<file path="config.mk">
export PLATFORM = asap7
export DESIGN_NAME = led_pwm_driver_flat
export DESIGN_NICKNAME = d
export VERILOG_FILES = /design/src/rtl/led_pwm_driver_if.sv /design/src/rtl/led_pwm_driver.sv /design/src/flat_wrapper.sv
export SDC_FILE = /design/constraint.sdc
export NUM_CORES = 1
export LEC_CHECK = 0
export ABC_AREA = 1
export ABC_CLOCK_PERIOD_IN_PS = 190
export BUFFER_PORTS_ARGS = -buffer_cell BUFx2_ASAP7_75t_R
export CORE_AREA = 1 1 22.5 16.3
export CORNER = BC
export CTS_CLUSTER_SIZE = 24
export DETAILED_ROUTE_END_ITERATION = 6
export DIE_AREA = 0 0 23.5 17.3
export PLACE_DENSITY = 0.87
export SLEW_MARGIN = 20
export SYNTH_ARGS = -nofsm -noshare
export SYNTH_HDL_FRONTEND = slang
export SYNTH_SLANG_ARGS = --single-unit
</file>
<file path="constraint.sdc">
# times in ps, capacitances in fF
create_clock -name mainclk -period 190 [get_ports mainclk]
set_clock_uncertainty 20 [all_clocks]
set_input_delay 19 -clock mainclk [delete_from_list [all_inputs] [get_ports mainclk]]
set_output_delay 19 -clock mainclk [all_outputs]
set_load 10 [all_outputs]
</file>
<file path="src/rtl/led_pwm_driver_if.sv">
// ----------------------------------------------------------------------------
// led_pwm_driver_if
// Duty-write and commit port of the LED PWM driver.
//
// Signals:
//   wr_valid    master->slave  duty write request
//   wr_ready    slave->master  write can be accepted (no commit pending)
//   wr_led      master->slave  target LED index
//   wr_chan     master->slave  0=blue, 1=green, 2=red, 3=all three
//   wr_duty     master->slave  duty value
//   commit_req  master->slave  single-cycle shadow->active request
//   commit_done slave->master  one-cycle pulse after the active bank loads
// ----------------------------------------------------------------------------
interface led_pwm_driver_if #(
    parameter int NUM_LEDS = 4,
    parameter int PWM_BITS = 8
);
    localparam int LED_W = (NUM_LEDS > 1) ? $clog2(NUM_LEDS) : 1;

    logic                wr_valid;
    logic                wr_ready;
    logic [LED_W-1:0]    wr_led;
    logic [1:0]          wr_chan;
    logic [PWM_BITS-1:0] wr_duty;
    logic                commit_req;
    logic                commit_done;

    modport master (
        output wr_valid, wr_led, wr_chan, wr_duty, commit_req,
        input  wr_ready, commit_done
    );

    modport slave (
        input  wr_valid, wr_led, wr_chan, wr_duty, commit_req,
        output wr_ready, commit_done
    );
endinterface

</file>
<file path="src/rtl/led_pwm_driver.sv">
// ----------------------------------------------------------------------------
// led_pwm_driver
// Per-channel PWM driver for NUM_LEDS RGB LEDs. Duties are written into a
// shadow bank and copied to the active bank on a frame boundary after a
// commit request, so a colour change never tears mid-frame.
//
// Ports:
//   mainclk      system clock, all logic on posedge
//   rst_n        synchronous active-low reset
//   wr_bus       led_pwm_driver_if.slave: duty writes and commit handshake
//   frame_start  one-cycle pulse in the cycle after a frame boundary
//   led_b/g/r    registered PWM drive, bit i = LED i
// ----------------------------------------------------------------------------
module led_pwm_driver #(
    parameter int NUM_LEDS = 4,
    parameter int PWM_BITS = 8,
    parameter int PRESCALE = 1
) (
    input  logic                mainclk,
    input  logic                rst_n,
    led_pwm_driver_if.slave     wr_bus,
    output logic                frame_start,
    output logic [NUM_LEDS-1:0] led_b,
    output logic [NUM_LEDS-1:0] led_g,
    output logic [NUM_LEDS-1:0] led_r
);
    localparam int LED_W = (NUM_LEDS > 1) ? $clog2(NUM_LEDS) : 1;
    localparam int PS_W  = (PRESCALE > 1) ? $clog2(PRESCALE) : 1;
    localparam logic [PS_W-1:0] PS_MAX = PS_W'(PRESCALE - 1);

    typedef enum logic {IDLE, PENDING} commit_state_t;

    commit_state_t state, state_nxt;

    logic [PS_W-1:0]     prescaler;
    logic [PWM_BITS-1:0] pwm_cnt;
    logic                tick;
    logic                boundary;
    logic                load_active;
    logic                wr_accept;

    logic [NUM_LEDS-1:0][PWM_BITS-1:0] shadow_b, shadow_g, shadow_r;
    logic [NUM_LEDS-1:0][PWM_BITS-1:0] active_b, active_g, active_r;

    assign tick             = (prescaler == PS_MAX);
    assign boundary         = tick && (pwm_cnt == {PWM_BITS{1'b1}});
    assign wr_bus.wr_ready  = (state != PENDING);
    assign wr_accept        = wr_bus.wr_valid && wr_bus.wr_ready;

    // Prescaler and PWM counter; the counter wraps naturally at 2**PWM_BITS
    always_ff @(posedge mainclk) begin
        if (!rst_n) begin
            prescaler <= '0;
            pwm_cnt   <= '0;
        end else if (tick) begin
            prescaler <= '0;
            pwm_cnt   <= pwm_cnt + PWM_BITS'(1);
        end else begin
            prescaler <= prescaler + PS_W'(1);
        end
    end

    always_ff @(posedge mainclk) begin
        if (!rst_n) begin
            state <= IDLE;
        end else begin
            state <= state_nxt;
        end
    end

    // A commit request arriving while already pending is dropped, not queued
    always_comb begin
        state_nxt   = state;
        load_active = 1'b0;
        case (state)
            IDLE: begin
                if (wr_bus.commit_req) begin
                    state_nxt = PENDING;
                end
            end
            PENDING: begin
                if (boundary) begin
                    load_active = 1'b1;
                    state_nxt   = IDLE;
                end
            end
            default: state_nxt = IDLE;
        endcase
    end

    // Out-of-range LED indices match no entry, so such writes are discarded
    always_ff @(posedge mainclk) begin
        if (!rst_n) begin
            shadow_b <= '0;
            shadow_g <= '0;
            shadow_r <= '0;
        end else if (wr_accept) begin
            for (int i = 0; i < NUM_LEDS; i++) begin
                if (wr_bus.wr_led == LED_W'(i)) begin
                    if (wr_bus.wr_chan == 2'd0 || wr_bus.wr_chan == 2'd3) begin
                        shadow_b[i] <= wr_bus.wr_duty;
                    end
                    if (wr_bus.wr_chan == 2'd1 || wr_bus.wr_chan == 2'd3) begin
                        shadow_g[i] <= wr_bus.wr_duty;
                    end
                    if (wr_bus.wr_chan == 2'd2 || wr_bus.wr_chan == 2'd3) begin
                        shadow_r[i] <= wr_bus.wr_duty;
                    end
                end
            end
        end
    end

    // Active bank load, PWM compare and status pulses. The compare uses the
    // pre-load active values, so a new duty shows up one cycle after the
    // counter has wrapped to 0.
    always_ff @(posedge mainclk) begin
        if (!rst_n) begin
            active_b           <= '0;
            active_g           <= '0;
            active_r           <= '0;
            led_b              <= '0;
            led_g              <= '0;
            led_r              <= '0;
            frame_start        <= 1'b0;
            wr_bus.commit_done <= 1'b0;
        end else begin
            frame_start        <= boundary;
            wr_bus.commit_done <= load_active;
            if (load_active) begin
                active_b <= shadow_b;
                active_g <= shadow_g;
                active_r <= shadow_r;
            end
            for (int i = 0; i < NUM_LEDS; i++) begin
                led_b[i] <= (pwm_cnt < active_b[i]);
                led_g[i] <= (pwm_cnt < active_g[i]);
                led_r[i] <= (pwm_cnt < active_r[i]);
            end
        end
    end
endmodule

</file>
<file path="src/flat_wrapper.sv">
// flat-port wrapper written by rule: the top's interface ports become plain ports
module led_pwm_driver_flat 
#(
    parameter int NUM_LEDS = 4,
    parameter int PWM_BITS = 8,
    parameter int PRESCALE = 1
)
  (mainclk, rst_n, frame_start, led_b, led_g, led_r, wr_bus_wr_valid, wr_bus_wr_led, wr_bus_wr_chan, wr_bus_wr_duty, wr_bus_commit_req, wr_bus_wr_ready, wr_bus_commit_done);
  led_pwm_driver_if #(.NUM_LEDS(NUM_LEDS), .PWM_BITS(PWM_BITS)) wr_bus_i ();
  input  logic mainclk;
  input  logic rst_n;
  output logic frame_start;
  output logic [NUM_LEDS-1:0] led_b;
  output logic [NUM_LEDS-1:0] led_g;
  output logic [NUM_LEDS-1:0] led_r;
  input wire logic [$bits(wr_bus_i.wr_valid)-1:0] wr_bus_wr_valid;
  input wire logic [$bits(wr_bus_i.wr_led)-1:0] wr_bus_wr_led;
  input wire logic [$bits(wr_bus_i.wr_chan)-1:0] wr_bus_wr_chan;
  input wire logic [$bits(wr_bus_i.wr_duty)-1:0] wr_bus_wr_duty;
  input wire logic [$bits(wr_bus_i.commit_req)-1:0] wr_bus_commit_req;
  output wire logic [$bits(wr_bus_i.wr_ready)-1:0] wr_bus_wr_ready;
  output wire logic [$bits(wr_bus_i.commit_done)-1:0] wr_bus_commit_done;
  assign wr_bus_i.wr_valid = wr_bus_wr_valid;
  assign wr_bus_i.wr_led = wr_bus_wr_led;
  assign wr_bus_i.wr_chan = wr_bus_wr_chan;
  assign wr_bus_i.wr_duty = wr_bus_wr_duty;
  assign wr_bus_i.commit_req = wr_bus_commit_req;
  assign wr_bus_wr_ready = wr_bus_i.wr_ready;
  assign wr_bus_commit_done = wr_bus_i.commit_done;
  led_pwm_driver #(.NUM_LEDS(NUM_LEDS), .PWM_BITS(PWM_BITS), .PRESCALE(PRESCALE)) u_core (.mainclk(mainclk), .rst_n(rst_n), .wr_bus(wr_bus_i), .frame_start(frame_start), .led_b(led_b), .led_g(led_g), .led_r(led_r));
endmodule
</file>
==> results of run 1 <==
==> repair_timing <==
action | in CTS | in global routing
gates resized for setup | 62 | 41
pin swaps | 20 | 29
setup endpoints to repair | 154 | 195
setup buffers | 15 | 21
cloned | 7 | 8
endpoints found under the hold margin | 132 | 0
hold buffers | 37 | 0
==> final timing paths <==
| path | slack [ps] | endpoint | cells after the start |
|---|---|---|---|
| max | -16 | u_core.active_b[30] | 8 |
| min | 0.6 | u_core.shadow_b[7] | 5 |
| max reg2reg | -16 | u_core.active_b[30] | 8 |
| min reg2reg | 26 | u_core.active_r[9] | 3 |
==> layer usage <==
layer / part of all wire, % / GRT usage [%]
M7: 0 / 0
M3: 49 / 22.2
M6: 0 / 0
M2: 36 / 28.4
M5: 1.1 / 0.854
M4: 14 / 2.29
==> power by group <==
part	switching, uW	leakage [uW]	internal [uW]
combinational	251	0.109	136
clock	638	0.00439	616
sequential	21.7	0.0357	1750
total	911	0.150	2500
==> tightest hold or removal path, stage by stage <==
cell and delay (ps):
BUFx2 10, BUFx2 12, BUFx2 12, BUFx2 23, OA21x2 21
==> stage by stage <==
step                std cells  utilization [%]  cell area, sq um
floorplan                1341                -               182
global placement         1479             58.0               188
detailed placement       1479             58.0               188
CTS                      1558             62.2               201
global route             1587             63.6               206
finish                   1587             63.6               206
==> logic make-up after synthesis <==
group	count (synthesis)	share of synthesized area [%]
AOI/OAI and AO/OA	447	28.6
buffers and inverters	328	10.6
and+or+nand+nor	273	18.6
DFF	216	35.7
xor gates and xnor gates	44	4.00
adders and majority gates	32	2.38
other	1	0.0248
==> flip-flops by register name (all words and copies together) (netlist names) <==
name                       flops
u_core.active_b               32
u_core.active_g               32
u_core.active_r               32
u_core.frame_start             1
u_core.led_b                   4
u_core.led_g                   4
u_core.led_r                   4
u_core.prescaler               1
u_core.pwm_cnt                 8
u_core.shadow_b               32
u_core.shadow_g               32
u_core.shadow_r               32
u_core.state                   1
u_core.wr_bus.commit_done      1
==> layout make-up <==
class / instances / area share [%]
inverters: 221 / 4.81
flip-flops and latches: 216 / 30.6
clock inverters: 2 / 0.269
multi-input cells: 805 / 48.7
repair buffers: 212 / 12.0
tie cells: 1 / 0.0212
clock buffers: 18 / 2.03
well taps: 112 / 1.58
==> Yosys cell counts, drive strengths merged <==
cell / instances / share of area (%)
TIELO: 1 / 0.025
AOI211: 3 / 0.30
AOI21: 204 / 14
OA21: 100 / 5.8
XOR2: 23 / 2.1
OA211: 1 / 0.066
DFFHQN: 216 / 36
AND3: 8 / 0.66
AOI22: 4 / 0.33
OAI22: 2 / 0.17
NOR3: 2 / 0.26
AO21: 24 / 1.2
NAND3: 99 / 9.2
BUF: 107 / 5.1
XNOR2: 21 / 1.9
INV: 221 / 5.5
NOR2: 45 / 2.3
AO22: 2 / 0.15
AND2: 12 / 0.60
AND4: 12 / 0.70
OAI21: 107 / 7.1
NAND2: 95 / 4.8
MAJ: 32 / 2.4
==> results.txt, run 1 <==
The flow ran to the end, but the final reports show violations. The final reports fail on setup timing. The horizontal die dimension is between 20 and 25 um.

Using the TritonRoute via totals, the vias-per-cell ratio works out to 7.64. The synthesized netlist contains 35 unique library cells. The number of max-slew violations in the final report came out at 0.

In this run the number of H-tree levels came out at 1. The worst hold path begins at wr_bus_wr_duty[7]. The detail route stage leaves a number of antenna-violating nets equal to 0. The total global routing overflow came out at 0.

The largest individual stage delay along the critical path comes from the cell DFFHQNx2. The most critical setup path has its startpoint at u_core.pwm_cnt[1]. After synthesis the netlist holds a flip-flop and latch count of 216. The routed wire length on M3 is 1870 um. The sequential standard cell area is 63.0 sq um. The routed wire length came out at 3810 um.

The final worst-path setup slack is -16.2 ps. The total DRC errors in the routed layout came out at 0. The worst path required time is 220 ps. The maximum number of pins on one net before global-route repair is 26. The row count is 56.

The worst setup path is of the reg -> reg kind. The insertion delay of the later-clocked pin in the worst-skew pair came out at ~63 ps. The critical path contains buffers and inverters numbering 3 combined. The wire length on M4 is 520 um. STA classifies the critical path endpoint as a register.

For this design the static power due to leakage is 0.150 uW. The gate count of the mapped netlist came out at 1341. Summed over all failing endpoints, the final setup total negative slack is -1013 ps. The global router's overall resource usage came out at 11.1%.

The total power came out at 3410 uW. The synthesized area per cell came out at between 0.1 and 0.15 sq um. Leaving out fill and tap cells, the most frequent cells in the layout are INVx1, DFFHQNx1, AOI21x1.

In the final routing, the length of wire on M2 measures approximately 1400 um. In this run the critical register-to-register path is launched from u_core.pwm_cnt[1]. The fill cell total of the finished layout is 1348. Among the stages of the critical path, the cell type that occurs most often is BUFx6f. The slew of the pin with the lowest slew margin came out at 80.6 ps. The signal on the critical path passes through BUFx6f, NOR3x2, NAND3x2, NOR2x2, BUFx6f, BUFx12f, NAND3x1, AOI21x1.

The max-slew headroom at the worst pin is 74.8%. The delay of the slowest cell on the worst path is 48 ps. The first global-routing pass estimated 5800 um of wire.

The worst slack on hold paths came out at around 0.55 ps. The area of the multi-input gates came out at around 100 sq um. The total of endpoints with negative setup slack in the final report came out at 145.

The area growth from synthesis to layout is 17.0%. The worst-path maximum fanout is 9. The post-synthesis net count is 1357.

After the last flow step, the layout net total stands at between 1000 and 1500. The I/O pin count is 31. Setup repair after global routing could not meet its margin everywhere. The clock transition at the registers of the reported paths came out at 16 ps. The worst setup slack before clock tree synthesis came out at -22.2 ps. The number of buffer cells added on primary ports came out at 30. The library cell used as clock root buffer is BUFx8. The endpoint arrival time on the critical path is 236 ps. The area enclosed by the die boundary is between 400 and 500 sq um.

Broken down by cell family, the worst path's largest delay share belongs to buffers and inverters. The Yosys warning count came out at 1. The part of the Yosys area used for sequential elements is 35.7%. The final worst-path cycle share came out at 109%. The HPWL reported at the end of detailed placement is 2400 um. The via count of the first global-routing pass came out at 10700.

The layout cell share with drive strength beyond 1 came out at 33.7%. The number of sinks on the clock net is 216. The count of endpoints failing hold in the final timing report came out at 0. The first detailed-routing pass ran for 4 iterations. The number of diodes added for antenna fixing is 0. In this run the power density over the cells is 16600 nW/um^2. The worst ir drop on vdd is 9560 uV. Routability-driven placement finished with a final weighted congestion of between 0.5 and 0.6. The worst hold path class is in -> reg.

The routed length per instance is 2.40 um. The overall die height is roughly 17 um. The fmax is 4850 MHz. The initial standard-cell utilization of the core is 54.4%. The number of design-rule violations left by the first detailed-router iteration came out at roughly 220. In this run the standard cell core region covers 324 sq um. The minimum period implied by the final worst setup slack came out at 206 ps. The category of the worst setup path launch point is a register. The total via count after detailed routing came out at 12100.

Clock tree synthesis inserted a total of 13 buffers. The TritonCTS clock tree is built. The mapped netlist covers about 180 sq um. The maximum root-to-sink buffer count came out at 3.

The number of violations of the max-capacitance limit is 0.
Note: power is estimated with default switching activity, not from simulation.
==> inputs of run 2 (changes only) <==
--- a/config.mk
+++ b/config.mk
@@ -5,14 +5,13 @@
 export SDC_FILE = /design/constraint.sdc
 export NUM_CORES = 1
 export LEC_CHECK = 0
-export ABC_AREA = 1
 export ABC_CLOCK_PERIOD_IN_PS = 190
 export BUFFER_PORTS_ARGS = -buffer_cell BUFx2_ASAP7_75t_R
-export CORE_AREA = 1 1 22.5 16.3
+export CORE_AREA = 1 1 20 14.6
 export CORNER = BC
 export CTS_CLUSTER_SIZE = 24
 export DETAILED_ROUTE_END_ITERATION = 6
-export DIE_AREA = 0 0 23.5 17.3
+export DIE_AREA = 0 0 21 15.6
 export PLACE_DENSITY = 0.87
 export SLEW_MARGIN = 20
 export SYNTH_ARGS = -nofsm -noshare
==> run 2 against run 1 <==
  * The flow still finishes with violations (setup timing)
  * Die area is 19% lower
  * Largest power group unchanged
  * Highest routed layer unchanged
  * Critical path type unchanged
  * Sequential power hardly changed
  * Register-to-register slack worse by 14 ps
  * Clock power is essentially flat
  * Sequential share of layout area up 9.2 points
==> results.txt, run 2 <==
Leaving out fill and tap cells, the most frequent cell in the layout is DFFHQNx1. The total DRC errors in the routed layout is 0 (unchanged). The synthesized area per cell came out at 0.153 sq um (was 0.131 sq um). The worst-path maximum fanout is 18 (was 9). The post-synthesis net count is 914 (was 1357). The count of different cell masters after synthesis was 33 (was 35). The insertion delay of the later-clocked pin in the worst-skew pair is 71 ps (was 63 ps).

The maximum root-to-sink buffer count is 3 (unchanged). The total global routing overflow came out at 0 (unchanged). The routed wire length came out at 2970 um (was 3810 um). The overall die height came out at 15.6 um (was 17.3 um). The number of max-slew violations in the final report is 0 (unchanged). The area of placed instances came to 145 sq um (was 188 sq um). The initial standard-cell utilization of the core is 53.7% (was 54.4%). The clock transition at the registers of the reported paths came out at 14 ps (was 16 ps). The final worst-path setup slack came out at -30.6 ps (was -16.2 ps). The area enclosed by the die boundary is 328 sq um (was 407 sq um).

The worst hold path class is in -> reg (unchanged). The endpoint arrival time on the critical path is 256 ps (was 236 ps). The leakage power is 0.112 uW (was 0.150 uW). The final instance count without filler cells is 1123 (was 1587).

The cell depth of the worst min-delay path came to 5 (unchanged). The total of endpoints with negative setup slack in the final report is 116 (was 145). The class of the most critical setup path was reg -> reg (unchanged). The slew of the pin with the lowest slew margin is 103 ps (was 80.6 ps). The worst ir drop on vdd came out at 7340 uV (was 9560 uV).

The worst slack on hold paths came out at 2.81 ps (was 0.555 ps). The Yosys warning count is 1 (unchanged). Top cells by area, synth: DFFHQNx1, OAI22x1, NAND2x1 (was DFFHQNx1, AOI21x1, NAND3x1). The number of diodes added for antenna fixing is 0 (unchanged).

Violated checks: setup timing (unchanged). The total number of H-tree levels came out at 1 (unchanged). The I/O pin count is 31 (unchanged). The maximum number of pins on one net before global-route repair came out at 121 (was 26). The cell taking the most area after synthesis is DFFHQNx1 (unchanged). Status: complete, but fails checks (unchanged). The number of sinks on the clock net is 216 (unchanged). The type of destination of the critical path is a register (unchanged). The final standard cell area without fillers was 158 sq um (was 206 sq um). The setup total negative slack came out at -2485 ps (was -1013 ps). Setup repair after global routing missed its margin: yes (unchanged). The core area came out at 256 sq um (was 324 sq um). The CTS buffer count is 23 (was 13).

The layout cell share with drive strength beyond 1 is 41.9% (was 33.7%). The global router's overall resource usage is 10.3% (was 11.1%). The cell count after placement is 1024 (was 1479). The worst reg-to-reg path cell count is 6 (was 8). The number of synthesized register bits was 216 (unchanged). The routed length per instance was 2.65 um (was 2.40 um). The number of buffer cells added on primary ports is 30 (unchanged).

The worst path required time came out at 226 ps (was 220 ps). The via count of the first global-routing pass came out at 8030 (was 10700). The remaining antenna violation count after routing is 0 (unchanged). The area of the mapped netlist was 137 sq um (was 176 sq um). The top cell type's share of synthesized area came to 45.8% (was 35.7%). The library cell used as clock root buffer is BUFx4 (was BUFx8). The average vias per placed instance is 8.16 (was 7.64).

The final weighted congestion in routability-driven placement came out at 0.604 (was 0.562). The share of synthesized flip-flops with an asynchronous set or reset came out at 0% (unchanged). The total number of nets in the final design is 1026 (was 1486). The count of endpoints failing hold in the final timing report is 0 (unchanged).

The HPWL reported at the end of detailed placement is 1770 um (was 2400 um). The main flop type after synthesis is DFFHQNx1 (unchanged). The number of violations of the max-capacitance limit is 0 (unchanged). The max-slew headroom at the worst pin is 68.0% (was 74.8%). The horizontal die dimension is 21 um (was 23.5 um).

The final worst-path cycle share is 116% (was 109%). The fmax is 4530 MHz (was 4850 MHz). The minimum period implied by the final worst setup slack came out at 221 ps (was 206 ps). The total iterations of the first detailed-routing run is 4 (unchanged). Most frequent cells in the layout: DFFHQNx1, NAND2x1, OA211x2 (was INVx1, DFFHQNx1, AOI21x1). The row count came out at 50 (was 56). The category of the worst setup path launch point was a register (unchanged). The areal power density over the cells came to 20900 nW/um^2 (was 16600 nW/um^2). Leading post-synthesis cells by instance count: DFFHQNx1, NAND2x1, OA211x2 (was INVx1, DFFHQNx1, AOI21x1).

The part of the Yosys area used for sequential elements came out at 45.8% (was 35.7%). The number of design-rule violations left by the first detailed-router iteration came to 259 (was 218). The relative area change from synthesis to final layout came out at 15.2% (was 17.0%). The gate count of the mapped netlist came out at 898 (was 1341).

The first-pass GRT wire length came out at 4320 um (was 5800 um). The TritonCTS clock tree is built (unchanged). The most instantiated library cell after synthesis is DFFHQNx1 (was INVx1). The total via count after detailed routing came out at 9167 (was 12100).
[run 2: cell count changes after synthesis, sizes merged, moves of 29 or more]
cell	before	now
OA211	1	110
NOR2	45	0
AOI21	204	10
BUF	107	78
OAI22	2	95
NAND3	99	1
INV	221	55
OA21	100	2
OAI21	107	12
NAND2	95	147
[run 2: path summary, 6_finish.rpt]
kind,startpoint,to,slack [ps]
max,u_core.pwm_cnt[1],u_core.active_g[9],-31
min,wr_bus_wr_duty[6],u_core.shadow_r[6],3
max reg2reg,u_core.pwm_cnt[1],u_core.active_g[9],-31
min reg2reg,u_core.shadow_r[14],u_core.active_r[14],15
[run 2: cell type report]
cell class	instances	area, sq um
clock inverters	1	0.0729
inverters	55	2.52
repair buffers	163	17.5
clock buffers	37	5.34
well taps	100	2.92
fillers	1037	97.5
tie cells	1	0.0437
flip-flops and latches	216	63.0
multi-input cells	550	66.9
[run 2: stage by stage]
| stage | total power [uW] | utilization [%] | worst slack (ps) |
|---|---|---|---|
| 2_1_floorplan | 2000 | - | -43.4 |
| 3_3_place_gp | 2040 | 56.8 | -23.7 |
| 4_1_cts | 3290 | 60.6 | -22.1 |
| 3_5_place_dp | 2050 | 56.8 | -26.7 |
| 6_report | 3300 | 61.9 | -30.6 |
| 5_1_grt | 3360 | 61.9 | -36.9 |
[run 2: critical path: stages, from the launching register on]
cell	delay, ps
DFFHQNx1	39
OR2x2	21
OR5x1	32
OR3x1	26
OR2x6	27
BUFx12f	19
OAI22x1	14
[run 2: report_power, final]
group / internal (uW) / switching, uW / total (uW)
Combinational: 111 / 134 / 246
Clock: 684 / 593 / 1280
Sequential: 1750 / 25.0 / 1780
Total: 2550 / 752 / 3300
[run 2: layer usage]
layer | vias up | wire length, um | track usage (%)
M1 | 3389 | - | -
M2 | 5021 | 1070 | 27.2
M3 | 674 | 1390 | 19.3
M4 | 83 | 430 | 2.11
M5 | 0 | 78 | 1.71
M6 | 0 | 0 | 0
M7 | - | 0 | 0
[run 2: cell families (layout without fill, tap and decap cells)]
family / count (synthesis) / in the layout / share of synthesized area, %
adder cells (fa/ha/maj): 24 / 24 / 2.29
buffers and inverters: 133 / 256 / 7.16
other: 1 / 1 / 0.0318
flip-flops: 216 / 216 / 45.8
AO/OA/AOI/OAI: 278 / 278 / 26.2
XOR/XNOR: 49 / 49 / 5.72
AND/OR/NAND/NOR: 197 / 199 / 12.8
[run 2: repair_timing]
action | 4_1_cts | 5_1_grt
setup buffers | 4 | 11
gates resized for setup | 18 | 42
pin swaps | 2 | 11
hold buffers | 39 | 0
cloned | 2 | 6
endpoints found under the setup margin | 110 | 124
hold endpoints to repair | 129 | 0
==> inputs of run 3 (changes only) <==
--- a/config.mk
+++ b/config.mk
@@ -5,14 +5,14 @@
 export SDC_FILE = /design/constraint.sdc
 export NUM_CORES = 1
 export LEC_CHECK = 0
-export ABC_CLOCK_PERIOD_IN_PS = 190
+export ABC_CLOCK_PERIOD_IN_PS = 255
 export BUFFER_PORTS_ARGS = -buffer_cell BUFx2_ASAP7_75t_R
 export CORE_AREA = 1 1 20 14.6
 export CORNER = BC
 export CTS_CLUSTER_SIZE = 24
 export DETAILED_ROUTE_END_ITERATION = 6
 export DIE_AREA = 0 0 21 15.6
-export PLACE_DENSITY = 0.87
+export PLACE_DENSITY = 0.84
 export SLEW_MARGIN = 20
 export SYNTH_ARGS = -nofsm -noshare
 export SYNTH_HDL_FRONTEND = slang
==> constraint.sdc (replaced) <==
# times in ps, capacitances in fF
create_clock -name mainclk -period 255 [get_ports mainclk]
set_clock_uncertainty 20 [all_clocks]
set_input_delay 25.5 -clock mainclk [delete_from_list [all_inputs] [get_ports mainclk]]
set_output_delay 25.5 -clock mainclk [all_outputs]
set_load 10 [all_outputs]
==> run 3 against run 2 <==
  * The run now ends clean
  * Critical path depth unchanged
  * Sequential share of layout area increased by 2.9 points
  * Clock power decreased by 26%
  * Fmax decreased by 13%
  * Worst hold slack got worse by 0.71 ps
  * Critical path type unchanged
  * Flip-flop and latch count unchanged
==> results.txt, run 3 (synthesis gave the netlist of run 2 again) <==
The HPWL reported at the end of detailed placement is 1710 um (was 1770 um). The routed length per instance is 2.53 um (was 2.65 um). The worst path required time is 290 ps (was 226 ps). The worst hold path class is in -> reg (unchanged). The type of destination of the critical path was a register (unchanged). The area enclosed by the die boundary came out at 328 sq um (unchanged). The fill cell total of the finished layout came out at 1157 (was 1037). The maximum number of pins on one net before global-route repair is 88 (was 121).

The insertion delay of the later-clocked pin in the worst-skew pair is 70 ps (was 71 ps). The M2 routing resource usage after global routing came to 25.4% (was 27.2%). The CTS buffer count came out at 23 (unchanged).

The minimum period implied by the final worst setup slack came out at 253 ps (was 221 ps). Status: finished clean (was complete, but fails checks). The worst-path maximum fanout came out at 30 (was 18).

The global router's overall resource usage is 9.84% (was 10.3%). The worst setup slack before clock tree synthesis came out at 17.9 ps (was -26.7 ps). The clock transition at the registers of the reported paths came out at 12 ps (was 14 ps). The fmax came out at 3950 MHz (was 4530 MHz).

The remaining antenna violation count after routing came to 0 (unchanged). The final weighted congestion in routability-driven placement was 0.587 (was 0.604). Most frequent cells in the layout: DFFHQNx1, NAND2x1, OA211x2 (unchanged).

The via count of the first global-routing pass came out at 7592 (was 8030). The setup total negative slack is 0 ps (was -2485 ps). The total of endpoints with negative setup slack in the final report is 0 (was 116). The first-pass GRT wire length is 4140 um (was 4320 um).

The initial standard-cell utilization of the core came to 53.7% (unchanged). The total global routing overflow is 0 (unchanged). The worst slack on hold paths came to 2.10 ps (was 2.81 ps). The most common cell after layout, fill and taps aside is DFFHQNx1 (unchanged).

The count of endpoints failing hold in the final timing report is 0 (unchanged). The number of diodes added for antenna fixing was 0 (unchanged). The worst ir drop on vdd is 5960 uV (was 7340 uV). The M4 capacity usage during global routing came out at 2.38% (was 2.11%).

The leakage power is 0.0965 uW (was 0.112 uW). The number of setup buffers added after CTS came out at 0 (was 4). The slew of the pin with the lowest slew margin came to 142 ps (was 103 ps). The number of design-rule violations left by the first detailed-router iteration came to 215 (was 259). The final core utilization is 57.7% (was 61.9%). The I/O pin count is 31 (unchanged).

The maximum root-to-sink buffer count is 3 (unchanged). The total via count after detailed routing was 8823 (was 9167). The overall die height came out at 15.6 um (unchanged). The M3 routing resource usage after global routing is 18.9% (was 19.3%). The peak-usage layer in the global routing report is M2 (unchanged). The endpoint arrival time on the critical path came out at 287 ps (was 256 ps). The cell count after placement came out at 995 (was 1024). The relative area change from synthesis to final layout came to 7.36% (was 15.2%). The TritonCTS clock tree is built (unchanged). The average vias per placed instance was 8.27 (was 8.16).

The total DRC errors in the routed layout was 0 (unchanged). The layout cell share with drive strength beyond 1 came out at 36.6% (was 41.9%). The number of violations of the max-capacitance limit is 0 (unchanged).

The row count came to 50 (unchanged). The core area came out at 256 sq um (unchanged). The final worst-path cycle share came out at 99.2% (was 116%). The number of buffer cells added on primary ports came out at 30 (unchanged). The total iterations of the first detailed-routing run came out at 4 (unchanged). Setup repair after global routing missed its margin: no (was yes). The class of the most critical setup path is reg -> reg (unchanged).

The number of max-slew violations in the final report came out at 0 (unchanged). The final worst-path setup slack came to 2.12 ps (was -30.6 ps). The max-slew headroom at the worst pin came out at 55.6% (was 68.0%).

The number of sinks on the clock net came out at 216 (unchanged). The total number of H-tree levels is 1 (unchanged). The category of the worst setup path launch point is a register (unchanged). The routed wire length came out at 2700 um (was 2970 um). The horizontal die dimension is 21 um (unchanged). The total number of nets in the final design is 972 (was 1026). The library cell used as clock root buffer is BUFx4 (unchanged). The areal power density over the cells came out at 16400 nW/um^2 (was 20900 nW/um^2). The final instance count without filler cells is 1067 (was 1123).
run 3: cell types whose count changed in the layout (fill, tap and decap cells not counted), moves of 9 or more:
cell,previous run,this run
NAND2x1,135,146
AND2x2,5,16
BUFx6f,37,9
AND2x4,11,0
NAND2x2,14,1
BUFx12f,9,0
run 3: layout make-up:
cell class | instances | area (sq um) | area share [%]
inverters | 55 | 2.41 | 1.63
clock buffers | 36 | 5.31 | 3.60
multi-input cells | 548 | 64.7 | 43.8
tie cells | 1 | 0.0437 | 0.0296
well taps | 100 | 2.92 | 1.98
repair buffers | 111 | 9.27 | 6.28
flip-flops and latches | 216 | 63.0 | 42.7
run 3: path summary, 6_finish.rpt:
kind	start	cells past startpoint	to	slack [ps]
max	u_core.pwm_cnt[1]	6	u_core.active_g[18]	2
min	wr_bus_wr_duty[6]	4	u_core.shadow_g[22]	2
max reg2reg	u_core.pwm_cnt[1]	6	u_core.active_g[18]	2
min reg2reg	u_core.shadow_g[24]	1	u_core.active_g[24]	13
run 3: timing repair:
action | CTS | global route
endpoints found under the hold margin | 123 | 0
gates resized for setup | 0 | 0
hold buffers | 36 | 0
run 3: worst max-delay path, cell delays in order, from the launching register on:
cell	delay [ps]
DFFHQNx1	41
OR2x2	21
OR5x1	46
OR3x1	27
OR2x2	25
BUFx6f	23
OAI22x1	19
run 3: per-stage QoR:
stage,power [uW],cell area [sq um]
floorplan,1480,137
global placement,1500,140
detailed placement,1500,140
CTS,2420,148
global route,2470,148
finish,2420,148
run 3: power by group:
| group | switching, uW | internal, uW |
|---|---|---|
| Combinational | 89.6 | 62.0 |
| Clock | 439 | 507 |
| Sequential | 18.1 | 1310 |
| Total | 547 | 1880 |
run 3: metal layers:
metal | routed length, um | up-vias
M1 | - | 3277
M7 | 0 | -
M2 | 1040 | 4913
M4 | 342 | 66
M6 | 0 | 0
M5 | 54 | 0
M3 | 1260 | 567
